**src/rtl/clock_pkg.sv**
```systemverilog
// Shared widths and limits for the alarm clock time fields.
package clock_pkg;
  localparam int HOUR_W   = 5;
  localparam int MIN_W    = 6;
  localparam int SEC_W    = 6;
  localparam int MAX_HOUR = 23;
  localparam int MAX_MIN  = 59;
  localparam int MAX_SEC  = 59;
endpackage

```
**src/rtl/mod_counter.sv**
```systemverilog
// Modulo-N counter with synchronous load (priority over inc) and a
// combinational carry-out asserted when an increment wraps N-1 -> 0.
module mod_counter #(
  parameter int N       = 60,
  parameter int W       = 6,
  parameter int RST_VAL = 0
) (
  input  logic         clk,
  input  logic         rst,
  input  logic         i_inc,
  input  logic         i_load,
  input  logic [W-1:0] i_load_val,
  output logic [W-1:0] o_count,
  output logic         o_carry
);
  logic [W-1:0] r_count;
  logic         w_at_max;

  assign w_at_max = (r_count == W'(N - 1));
  assign o_carry  = i_inc && w_at_max;
  assign o_count  = r_count;

  always_ff @(posedge clk or posedge rst) begin
    if (rst) begin
      r_count <= W'(RST_VAL);
    end else if (i_load) begin
      r_count <= i_load_val;
    end else if (i_inc) begin
      r_count <= w_at_max ? '0 : r_count + 1'b1;
    end
  end
endmodule

```
**src/rtl/alarm_clock_core.sv**
```systemverilog
// Time-of-day clock with prescaler, validated time load, 12h/24h display
// and a level alarm that is raised only by a counting tick.
module alarm_clock_core
  import clock_pkg::*;
#(
  parameter int CLK_HZ     = 50_000_000,
  parameter int RESET_HOUR = 0
) (
  input  logic              clk,
  input  logic              rst,
  input  logic              en,
  input  logic              mode_12h,
  // Load handshake: set_valid is a one-cycle request; exactly one of
  // set_ack / set_err pulses on the following cycle in response.
  input  logic              set_valid,
  input  logic [HOUR_W-1:0] set_hour,
  input  logic [MIN_W-1:0]  set_min,
  input  logic [SEC_W-1:0]  set_sec,
  output logic              set_ack,
  output logic              set_err,
  input  logic              alm_en,
  input  logic [HOUR_W-1:0] alm_hour,
  input  logic [MIN_W-1:0]  alm_min,
  input  logic              alm_ack,
  output logic              alarm,
  output logic [HOUR_W-1:0] hour,
  output logic [MIN_W-1:0]  minute,
  output logic [SEC_W-1:0]  second,
  output logic              pm,
  output logic              sec_tick
);
  localparam int PW = $clog2(CLK_HZ);

  logic [PW-1:0]     r_presc;
  logic              r_sec_tick;
  logic              r_set_ack;
  logic              r_set_err;
  logic              r_alarm;

  logic              w_tick;
  logic              w_set_legal;
  logic              w_set_bad;
  logic              w_adv;
  logic [SEC_W-1:0]  w_sec;
  logic [MIN_W-1:0]  w_min;
  logic [HOUR_W-1:0] w_hour;
  logic              w_sec_carry;
  logic              w_min_carry;
  logic              w_hour_carry;
  logic [MIN_W-1:0]  w_next_min;
  logic [HOUR_W-1:0] w_next_hour;
  logic              w_alm_legal;
  logic              w_match;
  logic [HOUR_W-1:0] w_disp_hour;

  assign w_tick      = en && (r_presc == PW'(CLK_HZ - 1));
  assign w_set_legal = set_valid && (set_hour <= HOUR_W'(MAX_HOUR))
                       && (set_min <= MIN_W'(MAX_MIN)) && (set_sec <= SEC_W'(MAX_SEC));
  assign w_set_bad   = set_valid && !w_set_legal;
  // A legal load overrides a coincident tick.
  assign w_adv       = w_tick && !w_set_legal;

  mod_counter #(.N(MAX_SEC + 1), .W(SEC_W), .RST_VAL(0)) u_sec (
    .clk(clk), .rst(rst), .i_inc(w_adv), .i_load(w_set_legal),
    .i_load_val(set_sec), .o_count(w_sec), .o_carry(w_sec_carry)
  );

  mod_counter #(.N(MAX_MIN + 1), .W(MIN_W), .RST_VAL(0)) u_min (
    .clk(clk), .rst(rst), .i_inc(w_sec_carry), .i_load(w_set_legal),
    .i_load_val(set_min), .o_count(w_min), .o_carry(w_min_carry)
  );

  mod_counter #(.N(MAX_HOUR + 1), .W(HOUR_W), .RST_VAL(RESET_HOUR)) u_hour (
    .clk(clk), .rst(rst), .i_inc(w_min_carry), .i_load(w_set_legal),
    .i_load_val(set_hour), .o_count(w_hour), .o_carry(w_hour_carry)
  );

  // Time produced by a second-wrap tick; only meaningful when w_sec_carry=1.
  assign w_next_min  = w_min_carry ? '0 : w_min + 1'b1;
  assign w_next_hour = w_hour_carry ? '0 : (w_min_carry ? w_hour + 1'b1 : w_hour);
  assign w_alm_legal = (alm_hour <= HOUR_W'(MAX_HOUR)) && (alm_min <= MIN_W'(MAX_MIN));
  assign w_match     = alm_en && w_alm_legal && w_sec_carry
                       && (w_next_hour == alm_hour) && (w_next_min == alm_min);

  always_ff @(posedge clk or posedge rst) begin
    if (rst) begin
      r_presc    <= '0;
      r_sec_tick <= 1'b0;
      r_set_ack  <= 1'b0;
      r_set_err  <= 1'b0;
      r_alarm    <= 1'b0;
    end else begin
      r_sec_tick <= w_adv;
      r_set_ack  <= w_set_legal;
      r_set_err  <= w_set_bad;
      if (w_set_legal) begin
        r_presc <= '0;
      end else if (en) begin
        r_presc <= w_tick ? '0 : r_presc + 1'b1;
      end
      if (!alm_en) begin
        r_alarm <= 1'b0;
      end else if (w_match) begin
        r_alarm <= 1'b1;
      end else if (alm_ack) begin
        r_alarm <= 1'b0;
      end
    end
  end

  always_comb begin
    w_disp_hour = w_hour;
    if (mode_12h) begin
      if (w_hour == '0) begin
        w_disp_hour = HOUR_W'(12);
      end else if (w_hour > HOUR_W'(12)) begin
        w_disp_hour = w_hour - HOUR_W'(12);
      end
    end
  end

  assign hour     = w_disp_hour;
  assign minute   = w_min;
  assign second   = w_sec;
  assign pm       = (w_hour >= HOUR_W'(12));
  assign sec_tick = r_sec_tick;
  assign set_ack  = r_set_ack;
  assign set_err  = r_set_err;
  assign alarm    = r_alarm;
endmodule

```
**config.mk**
```make
export PLATFORM = ihp-sg13g2
export DESIGN_NAME = alarm_clock_core
export DESIGN_NICKNAME = d
export VERILOG_FILES = /design/src/rtl/clock_pkg.sv /design/src/rtl/mod_counter.sv /design/src/rtl/alarm_clock_core.sv
export SDC_FILE = /design/constraint.sdc
export NUM_CORES = 1
export LEC_CHECK = 0
export ABC_CLOCK_PERIOD_IN_PS = 4750
export BUFFER_PORTS_ARGS = -buffer_cell sg13g2_buf_1
export CAP_MARGIN = 40
export CORE_ASPECT_RATIO = 0.8
export CORE_MARGIN = 30
export CORE_UTILIZATION = 55
export DETAILED_ROUTE_END_ITERATION = 6
export HOLD_SLACK_MARGIN = 0.03
export PLACE_DENSITY = 0.79
export SYNTH_ARGS = -nofsm -noshare
export SYNTH_HDL_FRONTEND = slang
export SYNTH_SLANG_ARGS = --single-unit
```
**constraint.sdc**
```tcl
create_clock -name clk -period 4.75 [get_ports clk]
set_clock_uncertainty 0.1 [all_clocks]
set_input_delay 0.95 -clock clk [delete_from_list [all_inputs] [get_ports clk]]
set_output_delay 0.95 -clock clk [all_outputs]
set_load 0.01 [all_outputs]
```
==> results.py, run 1 <==
metrics = {
    "power": {
        "leakagePower_nw": 245,
        "share_comb_of_total_power": 0.153,
        "power_density_nw_per_um2": 144,
        "worst_ir_drop_vdd_mv": 1.79,
        "intPower_w": 0.000693,
        "p_sw_w": 0.000185,
        "finalPower_w": 0.000878,
        "seqPwrFrac": 0.671,
        "p_clk_frac": 0.176,
        "swShare": 0.210,
    },
    "logic_synthesis": {
        "synthCells": 381,
        "seq_area_frac_synth": 0.419,
        "syn_nets": 416,
        "synth_top_area_share": 0.419,
        "syn_area_sq_um": 5500,
        "yosys.area.top_type": "dfrbpq_1",
        "synth_warnings": 1,
        "avgSynthCellArea_sq_um": 14.4,
        "yosys.cell_types.count": 28,
        "ys_top_cells_by_count": "o21ai_1 (51), dfrbpq_1 (47), nand2_1 (45)",
        "synth_seq_cells": 47,
        "synth_most_common_cell": "o21ai_1",
        "synth_area_leaders": "dfrbpq_1 (42%), o21ai_1 (8.4%), nand2_1 (5.9%)",
        "synth-main-ff-cell": "dfrbpq_1",
    },
    "worst_setup_path": {
        "cp.required_ns": 3.70,
        "r2r-end": "u_hour.o_count[2]",
        "endpoint_kind": "primary output",
        "r2r_setup_slack_ns": 2.66,
        "r2r-start": "r_presc[1]",
        "ff2ff_path_depth": 8,
        "crit_fanout": 5,
        "crit_arrival_ns": 1.54,
        "worst_setup_path_start_kind": "input port",
        "crit_start": "mode_12h",
        "crit_type": "in -> out",
    },
    "placement": {
        "gp_congestion": 0.542,
        "post_dp_cell_area_sq_um": 5940,
        "dp_hpwl_mm": 9.23,
        "io_buffers": 56,
    },
    "sta": {
        "finalHoldViolCount": 0,
        "slew_violations": 0,
        "drv_fanout": 0,
        "maxSlewHeadroom": 0.784,
        "max_freq_mhz": 387,
        "finalSetupViolCount": 0,
        "fin_crit_sh": 0.544,
        "post-route-min-period_ns": 2.59,
        "tightest_slew_ns": 0.542,
        "setup-tns-final_ns": 0,
        "grt_setup_unrepaired": "no",
    },
    "run_status": {
        "outcome": "finished clean",
    },
    "flow_run": {
        "maxCapViolCount": 0,
    },
    "detailed_routing": {
        "drcViolationCount": 0,
        "routed_wl_mm": 11.4,
        "ant_nets": 0,
        "wl_per_cell_microns": 25.0,
        "via_count": 2804,
        "viasPerCell": 6.18,
        "firstDrtPassIters": 5,
        "drt_iter0_drc": 147,
    },
    "hold_path": {
        "worstHoldEndpoint": "alarm",
        "hp-class": "reg -> reg",
        "whs_path_depth": 2,
        "min_from": "alarm",
    },
    "cts": {
        "insertion_delay_ns": 0.23,
        "cts_tree": "done",
        "hold_buffers": 0,
        "cts.htree.levels": 3,
        "ctsRootBufferMaster": "buf_4",
        "cts_buffers": 9,
        "postCtsResizedCells": 0,
        "cts_sinks": 47,
        "clk_path_buf_depth": 2,
        "cts_setup_buffers": 0,
        "cts.clk_slew.worst_paths_ns": 0.05,
    },
    "layout": {
        "antennaDiodeCount": 0,
        "syn2layout_area_growth_pct": 10.6,
        "finalInstanceArea_sq_um": 6080,
        "layout-drive-gt1-share": 0.0264,
        "finish.net_count": 490,
    },
    "grt": {
        "antenna_found_initial": 0,
        "grt-busiest-layer": "Metal2",
        "metal2_usage": 0.146,
        "metal3_usage": 0.0999,
        "grt_max_degree": 9,
        "grt_pass1_wl_mm": 17.7,
        "grt_use_metal4": 0.000353,
        "grtUsageTotal": 0.0604,
        "grt_pass1_vias": 2854,
        "grt_overflow": 0,
    },
    "die": {
        "start_util": 0.568,
        "chipWidth_microns": 172,
        "chipHeight_microns": 149,
        "die_area_sq_um": 25700,
        "core_area_sq_um": 9680,
        "tapcell.inserted": 0,
        "rows": 23,
        "num_io_pins": 57,
    },
}
[power groups by stage]
stage                     logic (W)  registers [W]  clock network [W]
after floorplan           0.0000854       0.000594                  0
after global placement     0.000130       0.000595                  0
after detailed placement   0.000135       0.000596                  0
after CTS                  0.000136       0.000589           0.000159
after global routing       0.000150       0.000593           0.000170
final                      0.000134       0.000589           0.000154
[layout by cell type (no fill, tap or decap), drive strengths merged, types with 6 or more instances in the layout]
cell type / n
a21oi: 17
and2: 7
and3: 6
buf: 91
dfrbpq: 47
inv: 16
mux2: 8
nand2: 46
nand2b: 7
nand3: 25
nand4: 14
nor2: 44
nor3: 13
nor4: 6
o21ai: 51
xnor2: 13
xor2: 19
[how the worst max path moves through the flow]
stage | endpoint | slack (ns) | cells past startpoint
finish | hour[2] | 2.16 | 7
floorplan | hour[2] | 2.39 | 5
CTS | hour[2] | 2.18 | 7
detailed placement | u_hour.o_count[2] | 2.09 | 9
global placement | u_hour.o_count[2] | 2.21 | 9
global route | hour[2] | 2.09 | 7
[cell families after synthesis]
group | after synthesis | share of synthesized area
buf+inv | 34 | 0.0416
xor+xnor | 32 | 0.0845
flops | 47 | 0.419
compound gates | 75 | 0.128
simple gates | 185 | 0.301
mux | 8 | 0.0264
[stage by stage]
step                      worst slack [ns]  utilization  std cells  hold slack, ns
after floorplan                       2.39            -        381           0.170
after global placement                2.21        0.614        444           0.184
after detailed placement              2.09        0.614        444           0.189
after CTS                             2.18        0.628        454           0.205
after global routing                  2.09        0.628        454           0.221
final                                 2.16        0.628        454           0.206
[worst max-delay path, cell delays in order]
cell and delay [ns]:
buf_1 0.09, inv_1 0.06, o21ai_1 0.07, o21ai_1 0.05
a21oi_1 0.09, nor3_1 0.11, buf_1 0.12
[state kept, by name (all words and copies together) (netlist names)]
| signal | cells |
|---|---|
| u_min.o_count | 6 |
| alarm | 1 |
| u_sec.o_count | 6 |
| u_hour.o_count | 5 |
| r_presc | 26 |
| set_ack | 1 |
| sec_tick | 1 |
| set_err | 1 |
[final cells by class]
type | instances | area [sq um]
clock inverters | 1 | 5.44
inverters | 15 | 81.6
clock buffers | 9 | 131
multi-input cells | 300 | 2960
fillers | 525 | 3600
flip-flops and latches | 47 | 2300
repair buffers | 82 | 595
[routing by layer]
layer | routed length, microns | vias to the layer above
Metal1 | - | 1506
Metal3 | 5300 | 51
Metal2 | 5810 | 1247
Metal5 | 0 | -
Metal4 | 252 | 0
(Power assumes the default switching activity.)
==> inputs of run 2 (changes only) <==
--- a/config.mk
+++ b/config.mk
@@ -5,15 +5,16 @@
 export SDC_FILE = /design/constraint.sdc
 export NUM_CORES = 1
 export LEC_CHECK = 0
-export ABC_CLOCK_PERIOD_IN_PS = 4750
+export ABC_AREA = 1
+export ABC_CLOCK_PERIOD_IN_PS = 2200
 export BUFFER_PORTS_ARGS = -buffer_cell sg13g2_buf_1
 export CAP_MARGIN = 40
 export CORE_ASPECT_RATIO = 0.8
 export CORE_MARGIN = 30
-export CORE_UTILIZATION = 55
+export CORE_UTILIZATION = 51
 export DETAILED_ROUTE_END_ITERATION = 6
 export HOLD_SLACK_MARGIN = 0.03
-export PLACE_DENSITY = 0.79
+export PLACE_DENSITY = 0.78
 export SYNTH_ARGS = -nofsm -noshare
 export SYNTH_HDL_FRONTEND = slang
 export SYNTH_SLANG_ARGS = --single-unit
==> constraint.sdc (replaced) <==
create_clock -name clk -period 2.2 [get_ports clk]
set_clock_uncertainty 0.1 [all_clocks]
set_input_delay 0.44 -clock clk [delete_from_list [all_inputs] [get_ports clk]]
set_output_delay 0.44 -clock clk [all_outputs]
set_load 0.01 [all_outputs]
==> run 2 against run 1 <==
Compared with the run above:
- combinational power grew to 4.1 times the previous value
- cell count increased by 5.5%
- clock power rose by 120%
- register-to-register slack got worse by 2.2 ns
- critical endpoint is now alarm
- highest routed layer unchanged
==> results.py, run 2 <==
metrics = {
    "run_status": {
        "outcome": "finished clean",
    },
    "placement": {
        "dp_hpwl_mm": 9.27,
        "io_buffers": 56,
        "gp_congestion": 0.520,
    },
    "logic_synthesis": {
        "synth_seq_cells": 47,
        "ys_top_cells_by_count": "nand2_1 (73), inv_1 (51), dfrbpq_1 (47)",
        "synth_top_area_share": 0.441,
        "synth_area_leaders": "dfrbpq_1 (44%), nand2_1 (10%), nor2_1 (6.3%)",
        "yosys.area.top_type": "dfrbpq_1",
        "seq_area_frac_synth": 0.441,
        "synthCells": 396,
        "synth_warnings": 1,
        "synth-main-ff-cell": "dfrbpq_1",
        "synth_most_common_cell": "nand2_1",
        "yosys.cell_types.count": 26,
        "syn_nets": 431,
        "avgSynthCellArea_sq_um": 13.2,
        "syn_area_sq_um": 5220,
    },
    "layout": {
        "final_common_cell": "buf_1",
        "regMostFlops": "r_presc",
        "finish.net_count": 515,
        "layout.cells.most_common_list": "buf_1 (79), nand2_1 (73), inv_1 (52)",
        "syn2layout_area_growth_pct": 12.8,
        "fillers": 548,
        "largest_register_ffs": 26,
        "layout-drive-gt1-share": 0.0480,
        "antennaDiodeCount": 0,
    },
    "sta": {
        "post-route-min-period_ns": 1.77,
        "fin_crit_sh": 0.802,
        "maxSlewHeadroom": 0.877,
        "setup-tns-final_ns": 0,
        "drv_fanout": 0,
        "slew_violations": 0,
        "grt_setup_unrepaired": "no",
        "tightest_slew_ns": 0.307,
        "max_freq_mhz": 567,
        "finalHoldViolCount": 0,
        "finalSetupViolCount": 0,
    },
    "cts": {
        "postCtsResizedCells": 0,
        "hold_buffers": 0,
        "clk_path_buf_depth": 2,
        "cts_tree": "done",
        "cts.clk_slew.worst_paths_ns": 0.05,
        "cts.htree.levels": 3,
        "insertion_delay_ns": 0.24,
        "cts_sinks": 47,
        "cts_setup_buffers": 0,
        "ctsRootBufferMaster": "buf_4",
        "cts_buffers": 9,
    },
    "worst_setup_path": {
        "crit_arrival_ns": 1.79,
        "cp.required_ns": 2.22,
        "r2r-start": "r_presc[0]",
        "critical_path.top_delay_family": "simple AND/OR/NAND/NOR gates",
        "crit_path_cell_trace": "nand2_1 > nor2_1 > nand2_1 > nor2_1 > nand3_1 > nor2b_2 > nand2_2 > nand2_1 > nand2_1 > nand2_1 > nand2_1 > nor2_1 > nand3_1 > nand2_1",
        "crit_top_cell": "nand2_1",
        "endpoint_kind": "flip-flop",
        "crit_type": "reg -> reg",
        "max_stage_delay_ns": 0.25,
        "crit_fanout": 6,
        "r2r-end": "alarm",
        "r2r_setup_slack_ns": 0.43,
        "ff2ff_path_depth": 14,
        "cp_num_buf_inv": 0,
        "worst_setup_path_start_kind": "flip-flop",
        "critical-path-slowest-cell": "dfrbpq_1",
    },
    "die": {
        "start_util": 0.532,
        "die_area_sq_um": 26100,
        "rows": 23,
        "chipWidth_microns": 173,
        "num_io_pins": 57,
        "core_area_sq_um": 9810,
        "tapcell.inserted": 0,
        "chipHeight_microns": 150,
    },
    "grt": {
        "grt_pass1_wl_mm": 17.7,
        "grt_max_degree": 9,
        "antenna_found_initial": 0,
        "grt_pass1_vias": 2904,
        "grt_overflow": 0,
        "grtUsageTotal": 0.0585,
    },
    "detailed_routing": {
        "wl_per_cell_microns": 23.3,
        "viasPerCell": 5.95,
        "drt_iter0_drc": 186,
        "via_count": 2848,
        "drcViolationCount": 0,
        "firstDrtPassIters": 4,
        "routed_wl_mm": 11.2,
        "ant_nets": 0,
    },
    "hold_path": {
        "hp-class": "reg -> reg",
        "min_from": "r_presc[23]",
        "worstHoldEndpoint": "r_presc[23]",
        "whs_path_depth": 2,
    },
    "power": {
        "finalPower_w": 0.00229,
        "power_density_nw_per_um2": 388,
        "worst_ir_drop_vdd_mv": 7.02,
        "leakagePower_nw": 266,
    },
    "flow_run": {
        "maxCapViolCount": 0,
    },
}
-- run 2: how the worst max path moves through the flow --
stage | from | slack, ns | depth (start not counted) | to
floorplan | set_hour[3] | 0.60 | 11 | u_sec.o_count[4]
global placement | set_hour[3] | 0.33 | 12 | u_sec.o_count[4]
detailed placement | set_min[4] | 0.26 | 13 | alarm
CTS | r_presc[0] | 0.48 | 14 | alarm
global route | r_presc[0] | 0.28 | 14 | alarm
finish | r_presc[0] | 0.43 | 14 | alarm
-- run 2: worst min-delay path: stages (launching register included) --
cell	delay (ns)
dfrbpq_1	0.19
inv_1	0.03
a21oi_1	0.05
-- run 2: routing by layer --
metal | up-vias | wire length (microns) | track usage
Metal4 | 0 | 220 | 0.000175
Metal5 | - | 0 | 0
Metal1 | 1509 | - | -
Metal2 | 1283 | 6040 | 0.148
Metal3 | 56 | 4930 | 0.0935
-- run 2: cells by family (layout without fill, tap and decap cells) --
group                     count (synthesis)  after routing  share of synthesized area
and+or+nand+nor                         205            205                      0.327
buffers and inverters                    58            141                     0.0629
DFF                                      47             47                      0.441
AOI/OAI and AO/OA                        73             73                      0.132
xor gates and xnor gates                 13             13                     0.0362
-- run 2: cell type report --
class / instances / area (sq um) / area share
multi-input combinational: 291 / 2590 / 0.440
sequential: 47 / 2300 / 0.391
timing repair buffer: 79 / 573 / 0.0974
inverter: 52 / 285 / 0.0484
clock buffer: 9 / 131 / 0.0222
clock inverter: 1 / 5.44 / 0.000925
-- run 2: per-stage QoR --
step	instance area [sq um]	instances	utilization	worst slack, ns	hold WS [ns]
3_5_place_dp	5750	469	0.586	0.259	0.189
4_1_cts	5890	479	0.600	0.482	0.203
2_1_floorplan	5220	396	-	0.604	0.166
5_1_grt	5890	479	0.600	0.277	0.222
3_3_place_gp	5750	469	0.586	0.325	0.182
6_report	5890	479	0.600	0.435	0.198
-- run 2: report_power, final --
| group | internal, W | total, W | switching (W) |
|---|---|---|---|
| Combinational | 0.000225 | 0.000554 | 0.000329 |
| Sequential | 0.00129 | 0.00139 | 0.000102 |
| Clock | 0.000152 | 0.000340 | 0.000188 |
| Total | 0.00167 | 0.00229 | 0.000619 |
==> inputs of run 3 (changes only) <==
--- a/config.mk
+++ b/config.mk
@@ -5,16 +5,16 @@
 export SDC_FILE = /design/constraint.sdc
 export NUM_CORES = 1
 export LEC_CHECK = 0
-export ABC_AREA = 1
-export ABC_CLOCK_PERIOD_IN_PS = 2200
+export ABC_AREA = 0
+export ABC_CLOCK_PERIOD_IN_PS = 1430
 export BUFFER_PORTS_ARGS = -buffer_cell sg13g2_buf_1
 export CAP_MARGIN = 40
 export CORE_ASPECT_RATIO = 0.8
 export CORE_MARGIN = 30
-export CORE_UTILIZATION = 51
+export CORE_UTILIZATION = 52
 export DETAILED_ROUTE_END_ITERATION = 6
 export HOLD_SLACK_MARGIN = 0.03
-export PLACE_DENSITY = 0.78
+export PLACE_DENSITY = 0.79
 export SYNTH_ARGS = -nofsm -noshare
 export SYNTH_HDL_FRONTEND = slang
 export SYNTH_SLANG_ARGS = --single-unit
==> constraint.sdc (replaced) <==
create_clock -name clk -period 1.43 [get_ports clk]
set_clock_uncertainty 0.1 [all_clocks]
set_input_delay 0.286 -clock clk [delete_from_list [all_inputs] [get_ports clk]]
set_output_delay 0.286 -clock clk [all_outputs]
set_load 0.01 [all_outputs]
==> run 3 against run 2 <==
Compared with the run above:
- the flow now finishes with violations (setup timing)
- critical endpoint is now r_presc[23]
- clock-buffer cell count stayed put
- register-to-register slack worse by 0.70 ns
- largest power group unchanged
- first-iteration DRC count increased by 37%
- clock power grew 53%
- worst hold slack worse by 0.089 ns
==> results.py, run 3 (synthesis results as in run 1) <==
metrics = {
    "worst_setup_path": {
        "crit_type": "reg -> reg",
        "r2r_setup_slack_ns": -0.27,
        "endpoint_kind": "flip-flop",
        "cp.required_ns": 1.45,
        "crit_arrival_ns": 1.72,
        "crit_fanout": 4,
        "r2r-end": "r_presc[23]",
        "r2r-start": "r_presc[4]",
        "worst_setup_path_start_kind": "flip-flop",
        "ff2ff_path_depth": 12,
    },
    "detailed_routing": {
        "firstDrtPassIters": 4,
        "wl_metal3_mm": 6.14,
        "wl_per_cell_microns": 24.7,
        "ant_nets": 0,
        "metal4WireLength_microns": 739,
        "routed_wl_mm": 14.3,
        "viasPerCell": 5.97,
        "drt_iter0_drc": 255,
        "drcViolationCount": 0,
        "via_count": 3449,
        "wl_metal2_mm": 7.32,
    },
    "die": {
        "rows": 24,
        "die_area_sq_um": 26600,
        "start_util": 0.530,
        "chipWidth_microns": 175,
        "tapcell.inserted": 0,
        "chipHeight_microns": 152,
        "core_area_sq_um": 10400,
        "num_io_pins": 57,
    },
    "sta": {
        "grt_setup_unrepaired": "yes",
        "post-route-min-period_ns": 1.70,
        "fin_ws_ns": -0.268,
        "finalHoldViolCount": 0,
        "slew_violations": 0,
        "holdWs_ns": 0.109,
        "finalSetupViolCount": 34,
        "maxSlewHeadroom": 0.906,
        "fin_crit_sh": 1.19,
        "drv_fanout": 0,
        "tightest_slew_ns": 0.235,
        "max_freq_mhz": 589,
    },
    "run_status": {
        "outcome": "finished with violations",
        "violations": "setup timing",
    },
    "cts": {
        "cts.htree.levels": 3,
        "cts.clk_slew.worst_paths_ns": 0.05,
        "cts_buffers": 9,
        "cts_tree": "done",
        "cts_sinks": 47,
        "ctsRootBufferMaster": "buf_4",
        "insertion_delay_ns": 0.23,
        "clk_path_buf_depth": 2,
    },
    "hold_path": {
        "worstHoldEndpoint": "u_min.o_count[0]",
        "min_from": "set_min[0]",
        "hp-class": "in -> reg",
        "whs_path_depth": 3,
    },
    "grt": {
        "antenna_found_initial": 0,
        "grt_overflow": 0,
        "grtUsageTotal": 0.0681,
        "grt_pass1_vias": 3415,
        "grt_max_degree": 9,
        "grt_pass1_wl_mm": 21.4,
    },
    "layout": {
        "layout.cells.most_common_list": "buf_1 (168), o21ai_1 (51), dfrbpq_1 (43)",
        "finish.net_count": 614,
        "regMostFlops": "r_presc",
        "finalInstanceArea_sq_um": 7390,
        "syn2layout_area_growth_pct": 34.4,
        "final_util": 0.713,
        "layout-drive-gt1-share": 0.149,
        "largest_register_ffs": 26,
        "final_common_cell": "buf_1",
        "antennaDiodeCount": 0,
    },
    "placement": {
        "pre_cts_slack_ns": -0.270,
        "io_buffers": 56,
        "gp_congestion": 0.549,
        "post_dp_cell_area_sq_um": 6760,
        "dp_hpwl_mm": 11.0,
    },
    "power": {
        "power_density_nw_per_um2": 412,
        "finalPower_w": 0.00305,
        "worst_ir_drop_vdd_mv": 11.9,
        "leakagePower_nw": 226,
    },
    "flow_run": {
        "maxCapViolCount": 0,
    },
}
-- run 3: final cells by class --
cell class              count  area [sq um]
multi-input cells         300          3110
fillers                   501          2980
flip-flops and latches     47          2310
repair buffers            206          1750
clock buffers               9           131
inverters                  15          83.5
clock inverters             1          5.44
-- run 3: worst max-delay path by stage --
stage | start | to | depth (start not counted)
floorplan | r_presc[4] | alarm | 9
global placement | en | u_min.o_count[2] | 9
detailed placement | en | u_min.o_count[2] | 9
CTS | r_presc[4] | r_presc[25] | 10
global route | r_presc[4] | r_presc[23] | 12
finish | r_presc[4] | r_presc[23] | 12
-- run 3: where the power goes --
part	internal (W)	switching [W]
Combinational	0.000242	0.000347
Sequential	0.00189	0.0000426
Clock	0.000234	0.000287
Total	0.00237	0.000676
-- run 3: what timing repair did --
| action | 4_1_cts | 5_1_grt |
|---|---|---|
| endpoints found under the setup margin | 32 | 39 |
| hold buffers | 0 | 0 |
| setup buffers | 21 | 13 |
| gates resized for setup | 31 | 38 |
| pin swaps | 20 | 27 |
-- run 3: metal layers --
metal | share of wire | global-route usage
Metal5 | 0.0038 | 0
Metal4 | 0.052 | 0.00164
Metal3 | 0.43 | 0.108
Metal2 | 0.51 | 0.170
-- run 3: worst max-delay path: stages, from the launching register on --
cell and delay (ns):
dfrbpq_1 0.19, and4_1 0.16, nand4_1 0.09, buf_4 0.11, buf_8 0.07, buf_1 0.08, buf_8 0.08, nor3_1 0.16
and3_1 0.18, and2_1 0.13, a21oi_1 0.08, o21ai_1 0.10, o21ai_1 0.05
-- run 3: metrics by stage --
| step | TNS (ns) | instances |
|---|---|---|
| CTS | -3.13 | 572 |
| global placement | -3.73 | 545 |
| floorplan | -2.50 | 381 |
| detailed placement | -5.89 | 545 |
| global route | -7.25 | 578 |
| finish | -4.68 | 578 |
